## config.mk

```make
export PLATFORM = ihp-sg13g2
export DESIGN_NAME = aipp_token_lease_dispatcher
export DESIGN_NICKNAME = d
export VERILOG_FILES = /design/src/rtl/aipp_dispatch_pkg.sv /design/src/rtl/aipp_lease_channel.sv /design/src/rtl/aipp_token_lease_dispatcher.sv
export SDC_FILE = /design/constraint.sdc
export NUM_CORES = 1
export LEC_CHECK = 0
export BUFFER_PORTS_ARGS = -buffer_cell sg13g2_buf_4
export CORE_UTILIZATION = 53
export CTS_BUF_LIST = sg13g2_buf_4
export CTS_CLUSTER_SIZE = 4
export DETAILED_ROUTE_END_ITERATION = 8
export PLACE_DENSITY_LB_ADDON = 0.05
export SYNTH_ARGS = -nofsm -noshare
export SYNTH_HDL_FRONTEND = slang
export SYNTH_HIERARCHICAL = 1
export SYNTH_SLANG_ARGS = --single-unit
export TNS_END_PERCENT = 1
```

## constraint.sdc

```tcl
create_clock -name clk -period 3.69 [get_ports clk]
set_input_delay 0.369 -clock clk [delete_from_list [all_inputs] [get_ports clk]]
set_output_delay 0.369 -clock clk [all_outputs]
set_load 0.01 [all_outputs]
```

## src/rtl/aipp_dispatch_pkg.sv

```systemverilog
// Shared types and constants for the token-lease dispatcher.
package aipp_dispatch_pkg;

    typedef enum logic [1:0] {
        StIdle,
        StArmed,
        StRun,
        StDrain
    } ch_state_e;

    // A token is only valid when this low field of its payload is non-zero.
    localparam int unsigned TOKEN_LOW_W = 64;

endpackage

```

## src/rtl/aipp_lease_channel.sv

```systemverilog
// One ALU cluster channel: lease-bounded RUN with a fixed clock drain afterwards.
module aipp_lease_channel
    import aipp_dispatch_pkg::*;
#(
    parameter int unsigned LEASE_W      = 16,
    parameter int unsigned DRAIN_CYCLES = 4
) (
    input  logic               clk,
    input  logic               rst,
    input  logic               tok_load,
    input  logic [LEASE_W-1:0] tok_lease,
    input  logic               cp_req,
    input  logic               run_allow,
    output logic               run_want,
    output logic               cp_grant,
    output logic               clock_enable,
    output logic               lease_expired
);

    localparam int unsigned DRAIN_W = (DRAIN_CYCLES > 1) ? $clog2(DRAIN_CYCLES) : 1;
    localparam logic [DRAIN_W-1:0] DRAIN_LOAD = DRAIN_W'(DRAIN_CYCLES - 1);

    ch_state_e          state_q;
    logic [LEASE_W-1:0] lease_q;
    logic [DRAIN_W-1:0] drain_q;

    assign run_want = (state_q == StArmed) && cp_req;

    always_ff @(posedge clk or posedge rst) begin
        if (rst) begin
            state_q       <= StIdle;
            lease_q       <= '0;
            drain_q       <= '0;
            cp_grant      <= 1'b0;
            clock_enable  <= 1'b0;
            lease_expired <= 1'b0;
        end else begin
            lease_expired <= 1'b0;
            unique case (state_q)
                StIdle: begin
                    if (tok_load) begin
                        state_q <= StArmed;
                        lease_q <= tok_lease;
                    end
                end
                StArmed: begin
                    if (tok_load) lease_q <= tok_lease;
                    if (cp_req && run_allow) begin
                        state_q      <= StRun;
                        cp_grant     <= 1'b1;
                        clock_enable <= 1'b1;
                    end
                end
                StRun: begin
                    // Only cycles with an active request consume lease.
                    if (!cp_req) begin
                        state_q  <= StDrain;
                        cp_grant <= 1'b0;
                        drain_q  <= DRAIN_LOAD;
                        if (tok_load) lease_q <= tok_lease;
                    end else if (tok_load) begin
                        lease_q <= tok_lease;
                    end else if (lease_q == LEASE_W'(1)) begin
                        state_q       <= StDrain;
                        cp_grant      <= 1'b0;
                        drain_q       <= DRAIN_LOAD;
                        lease_q       <= '0;
                        lease_expired <= 1'b1;
                    end else begin
                        lease_q <= lease_q - LEASE_W'(1);
                    end
                end
                StDrain: begin
                    if (tok_load) lease_q <= tok_lease;
                    if (drain_q == '0) begin
                        clock_enable <= 1'b0;
                        state_q <= ((tok_load ? tok_lease : lease_q) != '0) ? StArmed : StIdle;
                    end else begin
                        drain_q <= drain_q - DRAIN_W'(1);
                    end
                end
            endcase
        end
    end

endmodule

```

## src/rtl/aipp_token_lease_dispatcher.sv

```systemverilog
// Multi-channel lease dispatcher: token decode/reject, per-channel lease FSMs and
// optional wake stagger (define AIPP_STAGGER_EN to allow one ARMED->RUN per cycle).
module aipp_token_lease_dispatcher
    import aipp_dispatch_pkg::*;
#(
    parameter int unsigned NUM_CH       = 4,
    parameter int unsigned TOKEN_W      = 128,
    parameter int unsigned LEASE_W      = 16,
    parameter int unsigned DRAIN_CYCLES = 4,
    localparam int unsigned CH_W        = (NUM_CH > 1) ? $clog2(NUM_CH) : 1
) (
    input  logic               clk,
    input  logic               rst,
    input  logic               token_valid,
    input  logic [CH_W-1:0]    token_ch,
    input  logic [TOKEN_W-1:0] token_data,
    input  logic [LEASE_W-1:0] token_lease,
    output logic               token_reject,
    input  logic [NUM_CH-1:0]  cp_req,
    output logic [NUM_CH-1:0]  cp_grant,
    output logic [NUM_CH-1:0]  alu_clock_enable,
    output logic [NUM_CH-1:0]  lease_expired
);

    logic              ch_in_range;
    logic              tok_ok;
    logic [NUM_CH-1:0] run_want;
    logic [NUM_CH-1:0] run_allow;

    assign ch_in_range = (32'(token_ch) < NUM_CH);
    assign tok_ok = token_valid && (token_data[TOKEN_LOW_W-1:0] != '0) &&
                    (token_lease != '0) && ch_in_range;

    if (TOKEN_W > TOKEN_LOW_W) begin : g_token_hi
        logic unused_token_hi;
        assign unused_token_hi = ^token_data[TOKEN_W-1:TOKEN_LOW_W];
    end

    always_ff @(posedge clk or posedge rst) begin
        if (rst) token_reject <= 1'b0;
        else     token_reject <= token_valid && !tok_ok;
    end

`ifdef AIPP_STAGGER_EN
    // Lowest-index ARMED channel with a request is the only one woken this cycle.
    always_comb begin
        logic found;
        found     = 1'b0;
        run_allow = '0;
        for (int unsigned i = 0; i < NUM_CH; i++) begin
            if (run_want[i] && !found) begin
                run_allow[i] = 1'b1;
                found        = 1'b1;
            end
        end
    end
`else
    logic unused_run_want;
    assign unused_run_want = ^run_want;
    assign run_allow       = '1;
`endif

    for (genvar i = 0; i < NUM_CH; i++) begin : g_ch
        aipp_lease_channel #(
            .LEASE_W      (LEASE_W),
            .DRAIN_CYCLES (DRAIN_CYCLES)
        ) u_ch (
            .clk           (clk),
            .rst           (rst),
            .tok_load      (tok_ok && (token_ch == CH_W'(i))),
            .tok_lease     (token_lease),
            .cp_req        (cp_req[i]),
            .run_allow     (run_allow[i]),
            .run_want      (run_want[i]),
            .cp_grant      (cp_grant[i]),
            .clock_enable  (alu_clock_enable[i]),
            .lease_expired (lease_expired[i])
        );
    end

endmodule

```

After elaboration in Yosys (flattened, before gate mapping)
Cells that the tools add are included.
{ "totals": {"register_bits": 93, "out_inout_bits": 13} }
{ "op_classes": {"add_sub_neg": 8, "n_eq_ne": 43, "n_mux": 104, "n_reduce_logical": 55} }
{ "op_table": {"columns": ["operator", "n"], "rows": [
  ["2-to-1 mux 16 bit", 16],
  ["case mux 16 bit (2 select lines)", 4],
  ["nonzero test 16 bit", 5],
  ["equality test 16 x 1 -> 1 bit, second input constant", 4],
  ["nonzero test 64 bit", 1],
  ["subtractor 16 x 1 -> 16 bit, second input constant", 4],
  ["2-to-1 mux 2 bit", 28],
  ["2-to-1 mux 1 bit", 40],
  ["case mux 2 bit (4 select lines)", 4],
  ["AND reduction 4 bit", 8],
  ["nonzero test 2 bit", 12],
  ["equality test 2 bit, second input constant", 10],
  ["AND reduction 5 bit", 4],
  ["logical NOT 2 bit", 9],
  ["!= test 2 x 1 -> 1 bit, second input constant", 8],
  ["!= test 2 bit, second input constant", 8],
  ["case mux 1 bit (2 select lines)", 8],
  ["case mux 2 bit (2 select lines)", 4],
  ["!= test 3 x 2 -> 1 bit, second input constant", 4],
  ["!= test 3 bit, second input constant", 4],
  ["AND reduction 3 bit", 4],
  ["OR reduction 3 bit", 4],
  ["equality test 2 x 1 -> 1 bit, second input constant", 5],
  ["subtractor 2 x 1 -> 2 bit, second input constant", 4],
  ["other kinds (2)", 8]
]} }

Logic depth before layout (Yosys ltp)
Gate-level depths: netlist of the first run.
{ "logic_depth": {"word_depth": 9, "ltp_mapped": 10, "depth_no_buf": 9} }

Modules after synthesis
Netlist of the first run, hierarchy kept.
{ "by_module_without_submodules": {"columns": ["module", "n_inst", "cells_per_inst", "area_per_inst_um2", "seq_area_each_um2"], "rows": [
  ["aipp_lease_channel (g_ch[0].u_ch ...)", 2, 170, 2603.4, 1126.7],
  ["aipp_lease_channel (g_ch[2].u_ch)", 1, 174, 2590.7, 1126.7],
  ["aipp_lease_channel (g_ch[3].u_ch)", 1, 151, 2476.5, 1126.7],
  ["aipp_token_lease_dispatcher", 1, 42, 569.7, 49.0]
]} }

Least setup slack after synthesis of the first run
No wires, ideal clock.
{ "synth_path": {"path_type": "input port to flip-flop", "from": "input port token_data[34]", "to": "register g_ch[0].u_ch.state_q[0]", "setup_ps": 134, "t_arrival_ps": 1582, "required_ps": 3556, "setup_slack_ps": 1974, "cell_stages": 9, "path_buffers": 1, "cell_sequence": "nor4_2 > nand4_1 > or4_1 > and3_1 > buf_1 > nor4_1 > a22oi_1 > nor4_1 > a221oi_1"} }
{ "synth_between": {"elab_chain_len": 9, "elab_cells_between_ends": 12, "cone_classes": "eq/ne (2); mux (4); reduce/logical (6)"} }
{ "synth_lines": {"columns": ["element", "line_no", "source"], "rows": [
  ["start: declaration", "aipp_token_lease_dispatcher.sv:16", "input logic [TOKEN_W-1:0] token_data,"],
  ["nonzero test 64 bit *", "aipp_token_lease_dispatcher.sv:31", "assign tok_ok = token_valid && (token_data[TOKEN_LOW_W-1:0] != '0) &&"],
  ["logical AND 1 bit * (2 in series)", "aipp_token_lease_dispatcher.sv:31", null],
  ["logical AND 1 bit *", "aipp_token_lease_dispatcher.sv:70", ".tok_load (tok_ok && (token_ch == CH_W'(i))),"],
  ["2-to-1 mux 16 bit", "aipp_lease_channel.sv:77", "state_q <= ((tok_load ? tok_lease : lease_q) != '0) ? StArmed : StIdle;"],
  ["nonzero test 16 bit", "aipp_lease_channel.sv:77", null],
  ["2-to-1 mux 1 bit", "aipp_lease_channel.sv:77", null],
  ["2-to-1 mux 2 bit", "aipp_lease_channel.sv:75", "if (drain_q == '0) begin"],
  ["case mux 2 bit (4 select lines)", "aipp_lease_channel.sv:39", "unique case (state_q)"],
  ["end signal: assignment", "aipp_lease_channel.sv:42", "state_q <= StArmed;"],
  ["end signal: assignment", "aipp_lease_channel.sv:49", "state_q <= StRun;"],
  ["end signal: assignment", "aipp_lease_channel.sv:77", null],
  ["end: declaration", "aipp_lease_channel.sv:23", "ch_state_e state_q;"]
]} }
Every way passes the cells marked *; elsewhere a longest branch is shown, timed or not. The select of a mux whose other input is x is not followed.
A chain may end at the register's enable or synchronous reset.

Worst setup path in the final report of the first run
{ "layout_path": {"from": "input port token_lease[9]", "to": "register g_ch[0].u_ch.state_q[0]"} }
{ "layout_between": {"elab_chain_len": 8, "elab_cells_between_ends": 11, "cone_classes": "eq/ne (2); mux (4); reduce/logical (5)"} }
{ "layout_lines": {"columns": ["element", "line_no", "source"], "rows": [
  ["start: declaration", "aipp_token_lease_dispatcher.sv:17", "input logic [LEASE_W-1:0] token_lease,"],
  ["nonzero test 16 bit", "aipp_token_lease_dispatcher.sv:32", "(token_lease != '0) && ch_in_range;"],
  ["logical AND 1 bit", "aipp_token_lease_dispatcher.sv:31", null],
  ["logical AND 1 bit", "aipp_token_lease_dispatcher.sv:70", null],
  ["2-to-1 mux 16 bit", "aipp_lease_channel.sv:77", null],
  ["nonzero test 16 bit", "aipp_lease_channel.sv:77", null],
  ["2-to-1 mux 1 bit", "aipp_lease_channel.sv:77", null],
  ["2-to-1 mux 2 bit", "aipp_lease_channel.sv:75", null],
  ["case mux 2 bit (4 select lines)", "aipp_lease_channel.sv:39", null]
]} }
Several ways; a longest one is shown, not always the timed one. The select of a mux whose other input is x is not followed.

==> results.cfg, run 1 <==
[status]
status = complete, but fails checks
failed_checks = max-fanout violations

[timing]
hold_ws_ps = 262.6
fin_skew_ps = 5.292
finalCritPeriodShare_pct = 57.39
slew_headroom_pct = 83.30
drv_fanout = 1
rsz0062_at_grt = no
worst_pin_slew_ps = 418.7
setup_viol_count_final = 0
tns_ps = 0
period_minus_slack_ps = 2118
slew_violations = 0
max_freq_mhz = 472.2
hold_viol_final = 0

[critical_path]
required_ps = 3850
crit_fanout = 8
cp-startpoint = token_lease[9]
critPathCaptureType = flip-flop
crit_buf_inv = 3
path_cells = buf_4 > nor4_1 > nand4_1 > and3_1 > buf_1 > buf_1 > nor4_1 > a22oi_1 > nor4_1 > a221oi_1
timing.rr.start = g_ch[3].u_ch/state_q[1]$_DFFE_PP0P_
cp_slowest_cell = nand4_1
arrival_ps = 2280
cp_common_cell = nor4_1
critPathTopFamily = simple AND/OR/NAND/NOR gates
crit_path_max_incr_delay_ps = 360
critPathKind = input port to flip-flop
start_kind = input port

[power]
p_int_mw = 2.376
p_switching_mw = 0.8842
p_sw_share_pct = 27.11
ir_drop_mv = 3.513
powerDensity_mw_per_mm2 = 257.4
power.total_mw = 3.261
p_clk_share_pct = 12.3
seq_power_share_pct = 61.4
pwr-share-comb_pct = 26.4
p_leak_nw = 513.7

[clock_tree]
cts_buffers = 17
cts_tree = built
postCtsSetupBuffers = 0
postCtsResizedCells = 0
cts.sinks = 93
htree_levels = 4
clk_pin_slew_ps = 50
clockBufferDepth = 2
clkLatencyLatePin_ps = 290
cts_root_buf = buf_4
postCtsHoldBufs = 0

[drt]
vias = 5736
drtIter0Drc = 392
wire_per_inst_um = 28.90
ant_nets = 0
drc = 0
wl_mm = 24.65
vias_per_cell = 6.725
drt_first_pass_iters = 4

[global_routing]
overflow = 0
grt_max_degree = 17
grt_first_pass_wirelength_mm = 38.67
grt_pass1_vias = 5823
grt_antenna_before_repair = 0
grt_use_total_pct = 10.61

[placement]
gp_congestion = 0.4571
hpwl_mm = 19.22
portBuffers = 101

[job]
cap_violations = 0

[cells_and_area]
n_antenna_cell = 0
final_nets = 1005
syn2layout_area_growth_pct = 17.21
drive_gt1_share_pct = 18.17
layout_common_cells = 118 x buf_4, 93 x dfrbpq_1, 64 x o21ai_1, 57 x nand2_1, 52 x buf_1
n_fill_cell = 1049
mostFrequentLayoutCell = buf_4

[logic_synthesis]
mappedNetlistArea_mm2 = 0.01081
syn_area_per_cell_um2 = 15.37
ys_warn_count = 7
syn_inst = 703

[floorplan]
rows = 37
dieArea_mm2 = 0.03161
ios = 166
fp.dieH_um = 177.8
nWellTaps = 0
die_w_um = 177.8
placeableCoreArea_mm2 = 0.01987
start_util_pct = 54.39

[hold_path]
hp-class = input port to flip-flop
hold_path.startpoint = token_valid
[final cells by class]
| type | instances | area [um2] | share of cell area [%] |
|---|---|---|---|
| Sequential cell | 93 | 4556 | 35.96 |
| Timing Repair Buffer | 153 | 1843 | 14.55 |
| Multi-Input combinational cell | 543 | 5757 | 45.45 |
| Clock buffer | 17 | 246.8 | 1.948 |
| Tie cell | 5 | 36.29 | 0.2865 |
| Clock inverter | 3 | 16.33 | 0.1289 |
| Inverter | 39 | 212.3 | 1.676 |
[registers in the layout, indices dropped and copies added (netlist names)]
signal / cells
g_ch.u_ch/clock_enable: 4
g_ch.u_ch/cp_grant: 4
g_ch.u_ch/drain_q: 8
g_ch.u_ch/lease_expired: 4
g_ch.u_ch/lease_q: 64
g_ch.u_ch/state_q: 8
token_reject: 1
[power by group through the flow]
stage / clock network (mW) / registers (mW) / logic (mW)
after global placement: 0 / 2.00 / 0.818
after CTS: 0.408 / 2.00 / 0.860
after floorplan: 0 / 1.95 / 0.630
after global routing: 0.439 / 2.03 / 0.951
final: 0.400 / 2.00 / 0.860
after detailed placement: 0 / 2.02 / 0.853
[metal layers]
metal | vias up | track usage, % | part of all wire (%) | wire length (um)
Metal2 | 2637 | 28.03 | 56 | 13880
Metal5 | - | 0 | 0 | 0
Metal4 | 0 | 0.1861 | 4.2 | 1033
Metal1 | 2912 | - | - | -
Metal3 | 187 | 15.58 | 39 | 9736
[tightest hold or removal path: cells and delay by family]
| family | cells | cell delay (ps) |
|---|---|---|
| AOI/OAI and AO/OA | 1 | 40 |
| buffers and inverters | 2 | 110 |
[path summary, 6_finish.rpt]
| path | endpoint | slack [ps] | cells past startpoint |
|---|---|---|---|
| max in group asynchronous | g_ch[3].u_ch/lease_q[10]$_DFF_PP0_ | 2800 | 4 |
| setup reg to reg | g_ch[3].u_ch/lease_q[7]$_DFF_PP0_ | 2200 | 6 |
| min in group asynchronous | token_reject$_DFF_PP0_ | 300 | 2 |
| hold reg to reg | g_ch[3].u_ch/clock_enable$_DFFE_PP0P_ | 300 | 2 |
| hold / removal | token_reject$_DFF_PP0_ | 260 | 3 |
| setup / recovery | g_ch[0].u_ch/state_q[0]$_DFFE_PP0P_ | 1570 | 10 |
[stage by stage]
stage / std cells / util (%) / setup slack (ps) / area (um2)
3_5_place_dp: 833 / 62.43 / 1286 / 12410
2_1_floorplan: 707 / - / 1974 / 10840
5_1_grt: 853 / 63.75 / 1351 / 12670
3_3_place_gp: 833 / 62.43 / 1324 / 12410
4_1_cts: 853 / 63.75 / 1601 / 12670
6_report: 853 / 63.75 / 1572 / 12670
(Power assumes the default switching activity.)
==> inputs of run 2 (changes only) <==
==> constraint.sdc (replaced) <==
create_clock -name clk -period 2.1 [get_ports clk]
set_input_delay 0.21 -clock clk [delete_from_list [all_inputs] [get_ports clk]]
set_output_delay 0.21 -clock clk [all_outputs]
set_load 0.01 [all_outputs]
==> run 2 against run 1 <==
Net effect:
- the run still ends with max-fanout violations unresolved
- clock-buffer cell count unchanged
- global-route usage increased by 0.050 points
- sequential share of layout area shrank 0.23 points
- critical path type unchanged
- largest power group unchanged
==> results.cfg, run 2 (synthesized netlist as in run 1, its figures left out) <==
[status]
status = complete, but fails checks
failed_checks = max-fanout violations

[power]
powerDensity_mw_per_mm2 = 449.0
p_leak_nw = 513.0
ir_drop_mv = 9.419

[critical_path]
cp_slowest_cell = or4_1
path_cells = buf_4 > nor4_2 > nand4_1 > or4_1 > and3_1 > buf_1 > buf_1 > nor4_1 > a21oi_1 > nor4_1 > a221oi_1
critPathKind = input port to flip-flop
crit_path_max_incr_delay_ps = 280
start_kind = input port
required_ps = 2270
crit_fanout = 7
critPathCaptureType = flip-flop
arrival_ps = 1900

[global_routing]
grt_antenna_before_repair = 0
grt_use_total_pct = 10.66
grt_max_degree = 17
grt_first_pass_wirelength_mm = 38.77
grt_pass1_vias = 5819
overflow = 0

[floorplan]
die_w_um = 177.8
dieArea_mm2 = 0.03161
fp.dieH_um = 177.8
nWellTaps = 0
placeableCoreArea_mm2 = 0.01987
rows = 37
start_util_pct = 54.39
ios = 166

[timing]
finalCritPeriodShare_pct = 82.69
rsz0062_at_grt = no
drv_fanout = 1
tns_ps = 0
setup_viol_count_final = 0
fin_ws_ps = 363.4
slew_violations = 0
slew_headroom_pct = 84.39
max_freq_mhz = 575.9
fin_skew_ps = 10.10
period_minus_slack_ps = 1737
hold_viol_final = 0
worst_pin_slew_ps = 391.4

[cells_and_area]
largestRegisters = g_ch.u_ch/lease_q (64), g_ch.u_ch/drain_q (8), g_ch.u_ch/state_q (8)
final_nets = 1016
largest-register = g_ch.u_ch/lease_q
n_antenna_cell = 0
largest_reg_flops = 64
drive_gt1_share_pct = 18.06
layout_common_cells = 118 x buf_4, 93 x dfrbpq_1, 64 x o21ai_1, 62 x buf_1, 57 x nand2_1
mostFrequentLayoutCell = buf_4
syn2layout_area_growth_pct = 17.96

[job]
cap_violations = 0

[clock_tree]
postCtsResizedCells = 0
cts_buffers = 17
cts.sinks = 93
clk_pin_slew_ps = 50
cts_tree = built
clkLatencyLatePin_ps = 300
postCtsSetupBuffers = 0
postCtsHoldBufs = 0
clockBufferDepth = 2
cts_root_buf = buf_4
htree_levels = 4

[placement]
gp_congestion = 0.4573
place_ws_ps = 92.84
hpwl_mm = 19.35
portBuffers = 101

[drt]
vias = 5867
drtIter0Drc = 484
wl_mm = 24.71
vias_per_cell = 6.791
wire_per_inst_um = 28.60
drc = 0
drt_first_pass_iters = 5
ant_nets = 0

[hold_path]
hp-class = input port to flip-flop
-- run 2: cell types whose count changed in the layout (fill, tap and decap cells not counted), sizes merged --
cell and delta:
buf +11
-- run 2: metrics by stage --
step	std cells	utilization [%]	hold WS [ps]	instance area [um2]	total power, mW
6_report	864	64.16	95.81	12750	5.725
5_1_grt	864	64.16	81.62	12750	6.036
4_1_cts	864	64.16	86.46	12750	5.737
3_5_place_dp	844	62.84	281.2	12490	5.030
3_3_place_gp	844	62.84	275.5	12490	4.959
2_1_floorplan	707	-	286.5	10840	4.530
-- run 2: routing by layer --
metal / global-route usage (%) / share of wire (%) / wire length [um]
Metal2: 28.15 / 55 / 13590
Metal3: 15.78 / 40 / 10000
Metal4: 0.04295 / 4.4 / 1092
Metal5: 0 / 0.085 / 21
-- run 2: worst paths after layout --
check / from / end / slack, ps / depth (start not counted)
setup reg to reg: g_ch[3].u_ch/state_q[0]$_DFFE_PP0P_ / g_ch[3].u_ch/lease_q[7]$_DFF_PP0_ / 620 / 6
max in group asynchronous: rst / g_ch[3].u_ch/lease_expired$_DFF_PP0_ / 1390 / 4
hold / removal: token_valid / token_reject$_DFF_PP0_ / 100 / 3
hold reg to reg: g_ch[3].u_ch/clock_enable$_DFFE_PP0P_ / g_ch[3].u_ch/clock_enable$_DFFE_PP0P_ / 290 / 2
setup / recovery: token_data[30] / g_ch[0].u_ch/state_q[0]$_DFFE_PP0P_ / 360 / 11
min in group asynchronous: rst / token_reject$_DFF_PP0_ / 130 / 2
-- run 2: area by class of cell --
class / count / area, um2
fill: 1052 / 7122
multi-input combinational: 543 / 5757
sequential: 93 / 4556
timing repair buffer: 164 / 1925
clock buffer: 17 / 246.8
inverter: 39 / 212.3
tie: 5 / 36.29
clock inverter: 3 / 16.33
-- run 2: critical path: cells and delay by family --
family          cells  cell delay [ps]
compound gates      2              180
buf+inv             3              320
simple gates        6             1200
-- run 2: power breakdown --
| group | internal (mW) | switching, mW |
|---|---|---|
| Clock | 0.300 | 0.408 |
| Combinational | 0.769 | 0.735 |
| Sequential | 3.11 | 0.402 |
| Total | 4.18 | 1.54 |
